[config.mk]
export PLATFORM = ihp-sg13g2
export DESIGN_NAME = input_buffer_sched_flat
export DESIGN_NICKNAME = d
export VERILOG_FILES = /design/src/rtl/ib_sched_pkg.sv /design/src/rtl/input_buffer_sched_if.sv /design/src/rtl/ib_ring_mem.sv /design/src/rtl/input_buffer_sched.sv /design/src/flat_wrapper.sv
export SDC_FILE = /design/constraint.sdc
export NUM_CORES = 1
export LEC_CHECK = 0
export BUFFER_PORTS_ARGS = -buffer_cell sg13g2_buf_2
export CAP_MARGIN = 20
export CORE_MARGIN = 20
export CORE_UTILIZATION = 53
export DETAILED_ROUTE_END_ITERATION = 7
export GPL_TIMING_DRIVEN = 0
export PLACE_DENSITY = 0.83
export REMOVE_ABC_BUFFERS = 1
export SETUP_SLACK_MARGIN = 0.5
export SLEW_MARGIN = 20
export SYNTH_ARGS = -nofsm -noshare
export SYNTH_HDL_FRONTEND = slang
export SYNTH_SLANG_ARGS = --single-unit
[constraint.sdc]
create_clock -name clk_in -period 1.45 [get_ports clk_in]
set_input_delay 0.2175 -clock clk_in [delete_from_list [all_inputs] [get_ports clk_in]]
set_output_delay 0.2175 -clock clk_in [all_outputs]
set_load 0.01 [all_outputs]
[src/rtl/ib_sched_pkg.sv]
// Shared types and helpers for the trace input buffer scheduler.
package ib_sched_pkg;

  // Capture sequencing: idle, accepting from the model, or draining what is stored.
  typedef enum logic [1:0] {
    StIdle,
    StRun,
    StDrain
  } ib_state_t;

  // Width needed to hold an occupancy of 0..depth inclusive.
  function automatic int unsigned occ_width(input int unsigned depth);
    return $clog2(depth + 1);
  endfunction

endpackage

[src/rtl/input_buffer_sched_if.sv]
// Stream-side signals of the input buffer: the non-stallable source and the
// downstream valid/ready consumer.
interface input_buffer_sched_if #(
  parameter int unsigned N          = 8,
  parameter int unsigned DATA_WIDTH = 32
) ();

  logic                           valid_in;
  logic                           eof_in;
  logic [N-1:0][DATA_WIDTH-1:0]   vector_in;
  logic                           ready_in;
  logic                           valid_out;
  logic                           eof_out;
  logic [N-1:0][DATA_WIDTH-1:0]   vector_out;

  // Environment side: drives the source and the downstream ready.
  modport master (
    output valid_in, eof_in, vector_in, ready_in,
    input  valid_out, eof_out, vector_out
  );

  // Buffer side.
  modport slave (
    input  valid_in, eof_in, vector_in, ready_in,
    output valid_out, eof_out, vector_out
  );

endinterface

[src/rtl/ib_ring_mem.sv]
// Ring storage: Depth slots of vector data plus a parallel eof bit array,
// written synchronously and read asynchronously at the head pointer.
module ib_ring_mem #(
  parameter int unsigned Width = 256,
  parameter int unsigned Depth = 4,
  parameter int unsigned PtrW  = 2
) (
  input  logic             clk_i,
  input  logic             wr_en_i,
  input  logic [PtrW-1:0]  wr_ptr_i,
  input  logic             wr_eof_i,
  input  logic [Width-1:0] wr_vec_i,
  input  logic [PtrW-1:0]  rd_ptr_i,
  output logic             rd_eof_o,
  output logic [Width-1:0] rd_vec_o
);

  logic [Width-1:0] vec_q [Depth];
  logic             eof_q [Depth];

  // Storage is not reset; the owner qualifies the head with its own count.
  always_ff @(posedge clk_i) begin
    if (wr_en_i) begin
      vec_q[wr_ptr_i] <= wr_vec_i;
      eof_q[wr_ptr_i] <= wr_eof_i;
    end
  end

  // Show-ahead head read.
  always_comb begin
    rd_vec_o = vec_q[rd_ptr_i];
    rd_eof_o = eof_q[rd_ptr_i];
  end

endmodule

[src/rtl/input_buffer_sched.sv]
// Input buffer scheduler: absorbs vectors from a never-stalling source, holds the
// last slot back for eof so frame boundaries survive overflow, and drains to a
// valid/ready consumer.
module input_buffer_sched
  import ib_sched_pkg::*;
#(
  parameter int unsigned N              = 8,
  parameter int unsigned DATA_WIDTH     = 32,
  parameter int unsigned IB_DEPTH       = 4,
  parameter int unsigned DROP_CNT_WIDTH = 16
) (
  input  logic                              clk_in,
  input  logic                              rst_n_in,
  input  logic                              enable_in,
  input_buffer_sched_if.slave               bus,
  output logic [occ_width(IB_DEPTH)-1:0]    occupancy_out,
  output logic [DROP_CNT_WIDTH-1:0]         drop_count_out,
  output logic                              overflow_out,
  output logic                              frame_done_out
);

  localparam int unsigned OccW = occ_width(IB_DEPTH);
  localparam int unsigned PtrW = (IB_DEPTH > 1) ? $clog2(IB_DEPTH) : 1;
  localparam int unsigned VecW = N * DATA_WIDTH;

  typedef logic [N-1:0][DATA_WIDTH-1:0] vec_t;

  ib_state_t                 state_q, state_d;
  logic [OccW-1:0]           count_q, count_d;
  logic [PtrW-1:0]           wr_ptr_q, wr_ptr_d;
  logic [PtrW-1:0]           rd_ptr_q, rd_ptr_d;
  logic [DROP_CNT_WIDTH-1:0] drop_cnt_q, drop_cnt_d;
  logic                      overflow_q, overflow_d;
  logic                      frame_done_q, frame_done_d;

  logic            head_valid, head_eof, pop, push, drop, accept_ok, in_run;
  logic [OccW-1:0] count_eff;
  logic [VecW-1:0] head_vec;

  function automatic logic [PtrW-1:0] ptr_inc(input logic [PtrW-1:0] p);
    return (p == PtrW'(IB_DEPTH - 1)) ? '0 : p + PtrW'(1);
  endfunction

  ib_ring_mem #(
    .Width (VecW),
    .Depth (IB_DEPTH),
    .PtrW  (PtrW)
  ) u_mem (
    .clk_i    (clk_in),
    .wr_en_i  (push),
    .wr_ptr_i (wr_ptr_q),
    .wr_eof_i (bus.eof_in),
    .wr_vec_i (bus.vector_in),
    .rd_ptr_i (rd_ptr_q),
    .rd_eof_o (head_eof),
    .rd_vec_o (head_vec)
  );

  // Handshake, accept/drop decision; non-eof vectors may never take the last free slot.
  always_comb begin
    head_valid = (count_q != '0);
    pop        = head_valid && bus.ready_in;
    count_eff  = count_q - OccW'(pop);
    accept_ok  = bus.eof_in ? (count_eff < OccW'(IB_DEPTH))
                            : (count_eff < OccW'(IB_DEPTH - 1));
    in_run     = (state_q == StRun);
    // The cycle enable drops is still RUN but must not accept.
    push       = bus.valid_in && in_run && enable_in && accept_ok;
    drop       = bus.valid_in && in_run && !push;
  end

  // Next-state for FSM, pointers, count and status counters.
  always_comb begin
    state_d      = state_q;
    wr_ptr_d     = push ? ptr_inc(wr_ptr_q) : wr_ptr_q;
    rd_ptr_d     = pop  ? ptr_inc(rd_ptr_q) : rd_ptr_q;
    count_d      = count_q + OccW'(push) - OccW'(pop);
    drop_cnt_d   = drop_cnt_q;
    overflow_d   = overflow_q;
    frame_done_d = pop && head_eof;

    if (drop) begin
      overflow_d = 1'b1;
      if (!(&drop_cnt_q)) drop_cnt_d = drop_cnt_q + DROP_CNT_WIDTH'(1);
    end

    unique case (state_q)
      StIdle: begin
        if (enable_in) begin
          state_d    = StRun;
          drop_cnt_d = '0;
          overflow_d = 1'b0;
        end
      end
      StRun: begin
        if (!enable_in) state_d = StDrain;
      end
      StDrain: begin
        // Re-enable wins over finishing the drain; counters are kept.
        if (enable_in) begin
          state_d = StRun;
        end else if (count_q == '0 || (count_q == OccW'(1) && pop)) begin
          state_d = StIdle;
        end
      end
      default: state_d = StIdle;
    endcase
  end

  // All scheduler state; async assert, sync release handled by the reset tree.
  always_ff @(posedge clk_in or negedge rst_n_in) begin
    if (!rst_n_in) begin
      state_q      <= StIdle;
      count_q      <= '0;
      wr_ptr_q     <= '0;
      rd_ptr_q     <= '0;
      drop_cnt_q   <= '0;
      overflow_q   <= 1'b0;
      frame_done_q <= 1'b0;
    end else begin
      state_q      <= state_d;
      count_q      <= count_d;
      wr_ptr_q     <= wr_ptr_d;
      rd_ptr_q     <= rd_ptr_d;
      drop_cnt_q   <= drop_cnt_d;
      overflow_q   <= overflow_d;
      frame_done_q <= frame_done_d;
    end
  end

  // Head is masked while empty so stale storage never shows after reset.
  always_comb begin
    bus.valid_out  = head_valid;
    bus.eof_out    = head_valid && head_eof;
    bus.vector_out = head_valid ? vec_t'(head_vec) : '0;
    occupancy_out  = count_q;
    drop_count_out = drop_cnt_q;
    overflow_out   = overflow_q;
    frame_done_out = frame_done_q;
  end

endmodule

[src/flat_wrapper.sv]
// flat-port wrapper written by rule: the top's interface ports become plain ports
module input_buffer_sched_flat import ib_sched_pkg::*;
#(
  parameter int unsigned N              = 8,
  parameter int unsigned DATA_WIDTH     = 32,
  parameter int unsigned IB_DEPTH       = 4,
  parameter int unsigned DROP_CNT_WIDTH = 16
)
  (clk_in, rst_n_in, enable_in, occupancy_out, drop_count_out, overflow_out, frame_done_out, bus_valid_in, bus_eof_in, bus_vector_in, bus_ready_in, bus_valid_out, bus_eof_out, bus_vector_out);
  input_buffer_sched_if #(.N(N), .DATA_WIDTH(DATA_WIDTH)) bus_i ();
  input  logic clk_in;
  input  logic rst_n_in;
  input  logic enable_in;
  output logic [occ_width(IB_DEPTH)-1:0] occupancy_out;
  output logic [DROP_CNT_WIDTH-1:0] drop_count_out;
  output logic overflow_out;
  output logic frame_done_out;
  input wire logic [$bits(bus_i.valid_in)-1:0] bus_valid_in;
  input wire logic [$bits(bus_i.eof_in)-1:0] bus_eof_in;
  input wire logic [$bits(bus_i.vector_in)-1:0] bus_vector_in;
  input wire logic [$bits(bus_i.ready_in)-1:0] bus_ready_in;
  output wire logic [$bits(bus_i.valid_out)-1:0] bus_valid_out;
  output wire logic [$bits(bus_i.eof_out)-1:0] bus_eof_out;
  output wire logic [$bits(bus_i.vector_out)-1:0] bus_vector_out;
  assign bus_i.valid_in = bus_valid_in;
  assign bus_i.eof_in = bus_eof_in;
  assign bus_i.vector_in = bus_vector_in;
  assign bus_i.ready_in = bus_ready_in;
  assign bus_valid_out = bus_i.valid_out;
  assign bus_eof_out = bus_i.eof_out;
  assign bus_vector_out = bus_i.vector_out;
  input_buffer_sched #(.N(N), .DATA_WIDTH(DATA_WIDTH), .IB_DEPTH(IB_DEPTH), .DROP_CNT_WIDTH(DROP_CNT_WIDTH)) u_core (.clk_in(clk_in), .rst_n_in(rst_n_in), .enable_in(enable_in), .bus(bus_i), .occupancy_out(occupancy_out), .drop_count_out(drop_count_out), .overflow_out(overflow_out), .frame_done_out(frame_done_out));
endmodule
Yosys cells after proc, flatten, opt, wreduce, memory -nomap -nowiden
Memory sizes are Yosys's and may differ from the RTL's.
Cells that the tools add are included.
{ "word_totals": {"reg_bits": 27, "latch_bits": 0, "ramBits": 1028, "rom_bits": 0, "input_bits": 262, "memories": 2} }
{ "op_classes": {"n_addsub": 6, "mul": 0, "div_mod_pow": 0, "n_lt_le_gt_ge": 2, "n_eq_ne": 8, "shift": 0, "mux": 18, "bitwise_logic": 0, "n_reduce_logical": 15} }
{ "mem_list": {"columns": ["name", "depth", "word_bits", "read_ports", "rd_clocked_by_memory_dff", "wr", "line_no", "source"], "rows": [
  ["u_core.u_mem.vec_q", 4, 256, 1, 0, 1, "ib_ring_mem.sv:18", "logic [Width-1:0] vec_q [Depth];"],
  ["u_core.u_mem.eof_q", 4, 1, 1, 0, 1, "ib_ring_mem.sv:19", "logic eof_q [Depth];"]
]} }
{ "op_table": {"columns": ["cell", "n"], "rows": [
  ["2-to-1 mux 256 bit", 1],
  ["2-to-1 mux 16 bit", 4],
  ["adder 16 x 1 -> 16 bit, second input constant", 1],
  ["AND reduction 16 bit", 1],
  ["2-to-1 mux 2 bit", 6],
  ["logical AND 1 bit", 8],
  ["equality test 2 bit, second input constant", 3],
  ["2-to-1 mux 1 bit", 6],
  ["one-hot mux 2 bit (3 select lines)", 1],
  ["subtractor 3 x 1 -> 3 bit", 2],
  ["adder 2 x 1 -> 2 bit, second input constant", 2],
  ["inequality test 2 bit, second input constant", 2],
  ["adder 3 x 1 -> 3 bit", 1],
  ["equality test 3 x 1 -> 1 bit, second input constant", 1],
  ["logical NOT 3 bit", 1],
  ["< comparator 3 x 2 -> 1 bit, second input constant", 1],
  ["< comparator 3 bit, second input constant", 1],
  ["inequality test 3 x 2 -> 1 bit, second input constant", 1],
  ["AND reduction 3 bit", 1],
  ["nonzero test 3 bit", 1],
  ["equality test 2 x 1 -> 1 bit, second input constant", 1],
  ["logical NOT 2 bit", 1],
  ["logical NOT 1 bit", 1],
  ["logical OR 1 bit", 1]
]} }

Depth between registers and ports, before layout
{ "depth": {"word_depth": 11, "mapped_depth": 11, "ltp_nobuf": 5} }

Hierarchy
Synthesis repeated with hierarchy kept, for this count alone.
{ "hier_totals": {"cells_unflattened": 2937, "hier_area_um2": 86688.4} }
{ "modules_own_cells": {"columns": ["module", "instances", "cells_per_inst", "area_per_inst_um2", "seq_area_each_um2"], "rows": [
  ["ib_ring_mem", 1, 2498, 81513.7, 50360.5],
  ["input_buffer_sched", 1, 439, 5174.7, 1322.7]
]} }

Least setup slack after synthesis
Ideal clock, no wire load.
{ "synth_path": {"path_kind": "reg-to-reg", "start": "register u_core.count_q[0] (netlist: u_core.occupancy_out[0])", "end": "memory u_core.u_mem.vec_q[3][100]", "setup_time_ns": 0.118, "t_arrival_ns": 1.372, "setup_slack_ns": -0.040, "stages_incl_launch_ff": 12, "n_path_buf": 6, "period_less_slack_ns": 1.490, "path_cell_list": "dfrbpq_1 -> buf_16 -> nand2b_2 -> o21ai_1 -> buf_8 -> a21o_2 -> buf_8 -> nand4_1 -> buf_4 -> buf_16 -> buf_16 -> mux2_1"} }
{ "synth_between": {"elab_chain_cells": 8, "elab_cells_between_ends": 9, "cone_classes": "add/sub (1); order compare (2); mux (3); reduce/logical (3)"} }
{ "synth_lines": {"columns": ["element", "line_no", "source"], "rows": [
  ["start: declaration", "input_buffer_sched.sv:29", "logic [OccW-1:0] count_q, count_d;"],
  ["start signal: assignment", "input_buffer_sched.sv:122", "count_q <= count_d;"],
  ["nonzero test 3 bit", "input_buffer_sched.sv:61", "head_valid = (count_q != '0);"],
  ["logical AND 1 bit", "input_buffer_sched.sv:62", "pop = head_valid && bus.ready_in;"],
  ["subtractor 3 x 1 -> 3 bit (*)", "input_buffer_sched.sv:63", "count_eff = count_q - OccW'(pop);"],
  ["< comparator 3 x 2 -> 1 bit / < comparator 3 bit (equally long branches)", "input_buffer_sched.sv:65, input_buffer_sched.sv:64", null],
  ["2-to-1 mux 1 bit (*)", "input_buffer_sched.sv:64", "accept_ok = bus.eof_in ? (count_eff < OccW'(IB_DEPTH))"],
  ["logical AND 1 bit (*)", "input_buffer_sched.sv:68", "push = bus.valid_in && in_run && enable_in && accept_ok;"],
  ["2-to-1 mux 1 bit (*)", "ib_ring_mem.sv:23", "if (wr_en_i) begin"],
  ["2-to-1 mux 1 bit (implied by the code) (*)", "ib_ring_mem.sv:24", "vec_q[wr_ptr_i] <= wr_vec_i;"],
  ["end: declaration", "ib_ring_mem.sv:18", null]
]} }
Every way passes the cells marked *; elsewhere a longest branch is shown, timed or not.

Worst setup path in the final report
{ "layout_path": {"start": "input enable_in", "end": "register u_core.count_q[0] (netlist: u_core.occupancy_out[0])"} }
{ "layout_between": {"elab_chain_cells": 4} }
{ "layout_lines": {"columns": ["element", "line_no", "source"], "rows": [
  ["start: declaration", "flat_wrapper.sv:13", "input logic enable_in;"],
  ["logical AND 1 bit (2 in series)", "input_buffer_sched.sv:68", null],
  ["adder 3 x 1 -> 3 bit", "input_buffer_sched.sv:77", "count_d = count_q + OccW'(push) - OccW'(pop);"],
  ["subtractor 3 x 1 -> 3 bit", "input_buffer_sched.sv:77", null],
  ["via u_core.count_d[0]", "input_buffer_sched.sv:29", null]
]} }
The timed path passes the listed nets, and every way through them passes these cells.
A chain may end at the register's enable or synchronous reset.

==> out/results.tsv <==
stage	metric	value	unit
worst_setup_path	critical path start-end classification	in -> reg	
die	number of well-tap cells placed	0	
outcome	violated checks	fanout limit, setup timing	
detailed_routing	routed length on Metal3	89500	µm
die	floorplan die width	452	µm
timing	maximum clock skew at final layout	0.0170	ns
synthesis	netlist area before placement	90200	µm²
placed_design	DPL Wire Length	132000	µm
timing	number of max-fanout violations in the final report	1	
synthesis	Seq cells post-synth	1055	
die	core area	168000	µm²
worst_setup_path	most frequent cell on the critical path	sg13g2_buf_1	
worst_setup_path	stage delay of the slowest cell on the critical path	0.44	ns
timing	Final Slew Violations	0	
worst_setup_path	slowest cell on the critical path	sg13g2_dlygate4sd3_1	
synthesis	count of cell types in the netlist	35	
synthesis	average footprint of a synthesized cell	30.2	µm²
detailed_routing	count of nets left with antenna violations after detail routing	0	
clock_tree	total clock buffers created by CTS	181	
synthesis	fraction of the yosys area taken by sequential cells	57.3	%
pwr	static leakage power	4.19	µW
grt	number of global-route vias before repair	34100	
detailed_routing	DRT Metal2 WL	121000	µm
timing	slack of the critical path	-0.628	ns
worst_setup_path	kind of end point of the critical path	flop	
clock_tree	CTS tree	done	
die	die boundary height	452	µm
detailed_routing	1st-pass router iterations	5	
worst_setup_path	top cell family by delay on the critical path	buffers and inverters	
grt	maximum number of pins on one net before global-route repair	17	
detailed_routing	wire length per cell	42.2	µm
timing	measured slew at the worst slew-check pin	0.483	ns
worst_setup_path	arrival time of data at the critical path endpoint	2.32	ns
timing	final setup fails	1307	
die	number of ports placed on the die boundary	541	
clock_tree	maximum count of clock buffers along a single path	4	
placed_design	number of buffers inserted by port buffering	540	
synthesis	top_reg_cell synth	sg13g2_dfrbpq_1	
clock_tree	clk sink count	1055	
worst_setup_path	peak fanout along the critical path	5	
timing	maximum clock frequency	481	MHz
flow_run	max_cap viols	0	
detailed_routing	number of violations reported at the end of detailed-routing iteration 0	2501	
finish	growth of design area from synthesis to finish	38.8	%
placed_design	routability-driven placement congestion ratio	0.539	
worst_setup_path	ordered cell list for the critical path	buf_2 -> dlygate4sd3_1 -> inv_1 -> nor2_2 -> buf_8 -> buf_1 -> buf_1 -> buf_1 -> buf_1 -> buf_1 -> buf_1 -> buf_1 -> buf_1 -> buf_1 -> buf_1 -> buf_1 -> buf_1 -> buf_1 -> buf_1 -> a221oi_1	
timing	setup repair after global routing missed its margin	yes	
grt	initial antenna violation count	2	
die	Die ar.	205000	µm²
clock_tree	H-tree levels	5	
pwr	Peak supply drop	0.0195	V
timing	Period minus WS final	2.08	ns
finish	fillcell total	5487	
detailed_routing	total number of vias	34100	
finish	number of nets in the finished design	5582	
detailed_routing	routed length on Metal4	13200	µm
clock_tree	clock slew seen by the registers of the worst setup and hold paths	0.03	ns
timing	number of failing hold endpoints at the final stage	0	
placed_design	worst slack after detailed placement	-1.48	ns
detailed_routing	via/cell ratio	6.41	
outcome	result of the run	finished with violations	
worst_setup_path	Critical Path Start Type	input port	
synthesis	instance count of the mapped netlist	2981	
detailed_routing	final WL	225000	µm
die	Placement Rows	108	
worst_setup_path	count of buffer and inverter cells on the critical path	18	
detailed_routing	Post-route DRC	0	
die	initial core utilization	53.6	%
grt	Total GRT Usage	12.2	%
timing	Final Cycle Share	143	%
synthesis	number of warning messages in the yosys log	1	
worst_setup_path	Required @ worst endpoint	1.69	ns
grt	Remaining Overflow, GRT	0	
grt	wire length of the first global-routing pass	289000	µm
pwr	total power	120000	µW
finish	share of final-layout standard cells stronger than drive strength 1	22.9	%
clock_tree	Clock Root Buffer	sg13g2_buf_16	
hold_path	worst min path class	in -> reg	
timing	max_slew headroom	80.7	%
clock_tree	insertion delay of the later-clocked pin in the worst-skew pair	0.41	ns
detailed_routing	top layer used by detailed routing	Metal5	
pwr	Pwr per Cell Area	963	nW/µm²
==> path summary, 6_finish.rpt <==
kind                                       startpoint                    endpoint  slack [ns]  cells past startpoint
max in group asynchronous                    rst_n_in    u_core.drop_count_out[4]        0.50                      4
setup / recovery                            enable_in     u_core.occupancy_out[0]       -0.63                     20
min in group asynchronous                    rst_n_in    u_core.drop_count_out[9]        0.26                      2
setup reg to reg              u_core.occupancy_out[2]           u_core.state_q[1]       -0.60                     25
hold / removal                             bus_eof_in       u_core.u_mem.eof_q[2]        0.12                      2
hold reg to reg            u_core.u_mem.vec_q[1][230]  u_core.u_mem.vec_q[1][230]        0.31                      1
==> final cells by class <==
cell class | instances | area [µm²] | share of cell area [%]
tie | 1028 | 7460 | 5.96
antenna | 1 | 5.44 | 0.00435
clock buffer | 185 | 8390 | 6.71
clock inverter | 1 | 5.44 | 0.00435
inverter | 11 | 87.1 | 0.0696
timing repair buffer | 1371 | 25200 | 20.2
multi-input combinational | 1672 | 32300 | 25.8
sequential | 1055 | 51700 | 41.3
==> state kept, by name (all words and copies together) (netlist names) <==
name                   flops
u_core.wr_ptr_q            2
u_core.rd_ptr_q            2
u_core.u_mem.eof_q         4
u_core.drop_count_out     16
u_core.overflow_out        1
u_core.frame_done_out      1
u_core.state_q             2
u_core.u_mem.vec_q      1024
u_core.occupancy_out       3
==> timing repair <==
item	4_1_cts	5_1_grt
gates resized for setup	894	463
pin swaps	12	18
hold endpoints to repair	1027	0
setup buffers	90	156
cloned	0	0
hold buffers	258	0
endpoints found under the setup margin	1332	1333
==> worst register-to-register path: cells and delay by family, from the launching register on <==
| kind | cells | stage delay [ns] |
|---|---|---|
| AND/OR/NAND/NOR | 1 | 0.06 |
| buffers and inverters | 22 | 1.50 |
| flip-flops | 1 | 0.20 |
| AO/OA/AOI/OAI | 2 | 0.18 |
==> layout by cell type, fill, tap and decap left out, types with 9 or more instances in the layout <==
master,synthesis,final
sg13g2_buf_1,71,161
sg13g2_o21ai_1,9,9
sg13g2_buf_16,113,426
sg13g2_and2_2,0,52
sg13g2_mux4_1,257,257
sg13g2_nand3_1,10,10
sg13g2_buf_4,10,36
sg13g2_dlygate4sd3_1,0,258
sg13g2_tiehi,1,1028
sg13g2_dfrbpq_1,1055,1048
sg13g2_nor2_1,9,9
sg13g2_mux2_1,1029,1029
sg13g2_buf_8,7,156
sg13g2_and2_1,262,210
sg13g2_a21oi_1,24,19
sg13g2_inv_1,10,9
sg13g2_buf_2,41,519
==> cell usage after synthesis (all sizes together), types with 10 or more instances <==
| library cell | number | share of area, % |
|---|---|---|
| dfrbpq | 1055 | 57 |
| mux2 | 1029 | 21 |
| and2 | 262 | 2.6 |
| mux4 | 257 | 11 |
| buf | 242 | 7.0 |
| a21oi | 25 | 0.26 |
| inv | 11 | 0.068 |
| nand3 | 10 | 0.10 |
| nor2 | 10 | 0.085 |
| nor2b | 10 | 0.10 |
==> through the flow <==
step                hold slack [ns]  TNS (ns)  utilization, %  area (µm²)  std cells
global route                 0.0383   -533.12            74.4      125000       5323
global placement              0.294         -            57.2       96200       4306
detailed placement            0.299  -1275.89            58.6       98600       4633
CTS                          0.0139   -219.64            70.6      119000       5167
finish                        0.117   -427.63            74.4      125000       5324
floorplan                     0.270         -               -       91300       3766
==> logic make-up after synthesis <==
group / synth area share (%)
compound gates: 0.499
xor+xnor: 0.0966
buf+inv: 7.08
flops: 57.3
mux: 31.6
other cells: 0.00805
simple gates: 3.42
==> power by group <==
| group | switching, µW | internal [µW] |
|---|---|---|
| registers | 5240 | 57200 |
| clock network | 9490 | 18600 |
| logic | 10200 | 19800 |
| total | 24900 | 95600 |
==> metal layers <==
metal	GRT usage, %	vias to the layer above
Metal5	0	-
Metal3	18.7	1523
Metal2	30.9	16800
Metal4	0.433	60
Metal1	-	15800
Note: power is estimated with default switching activity, not from simulation.
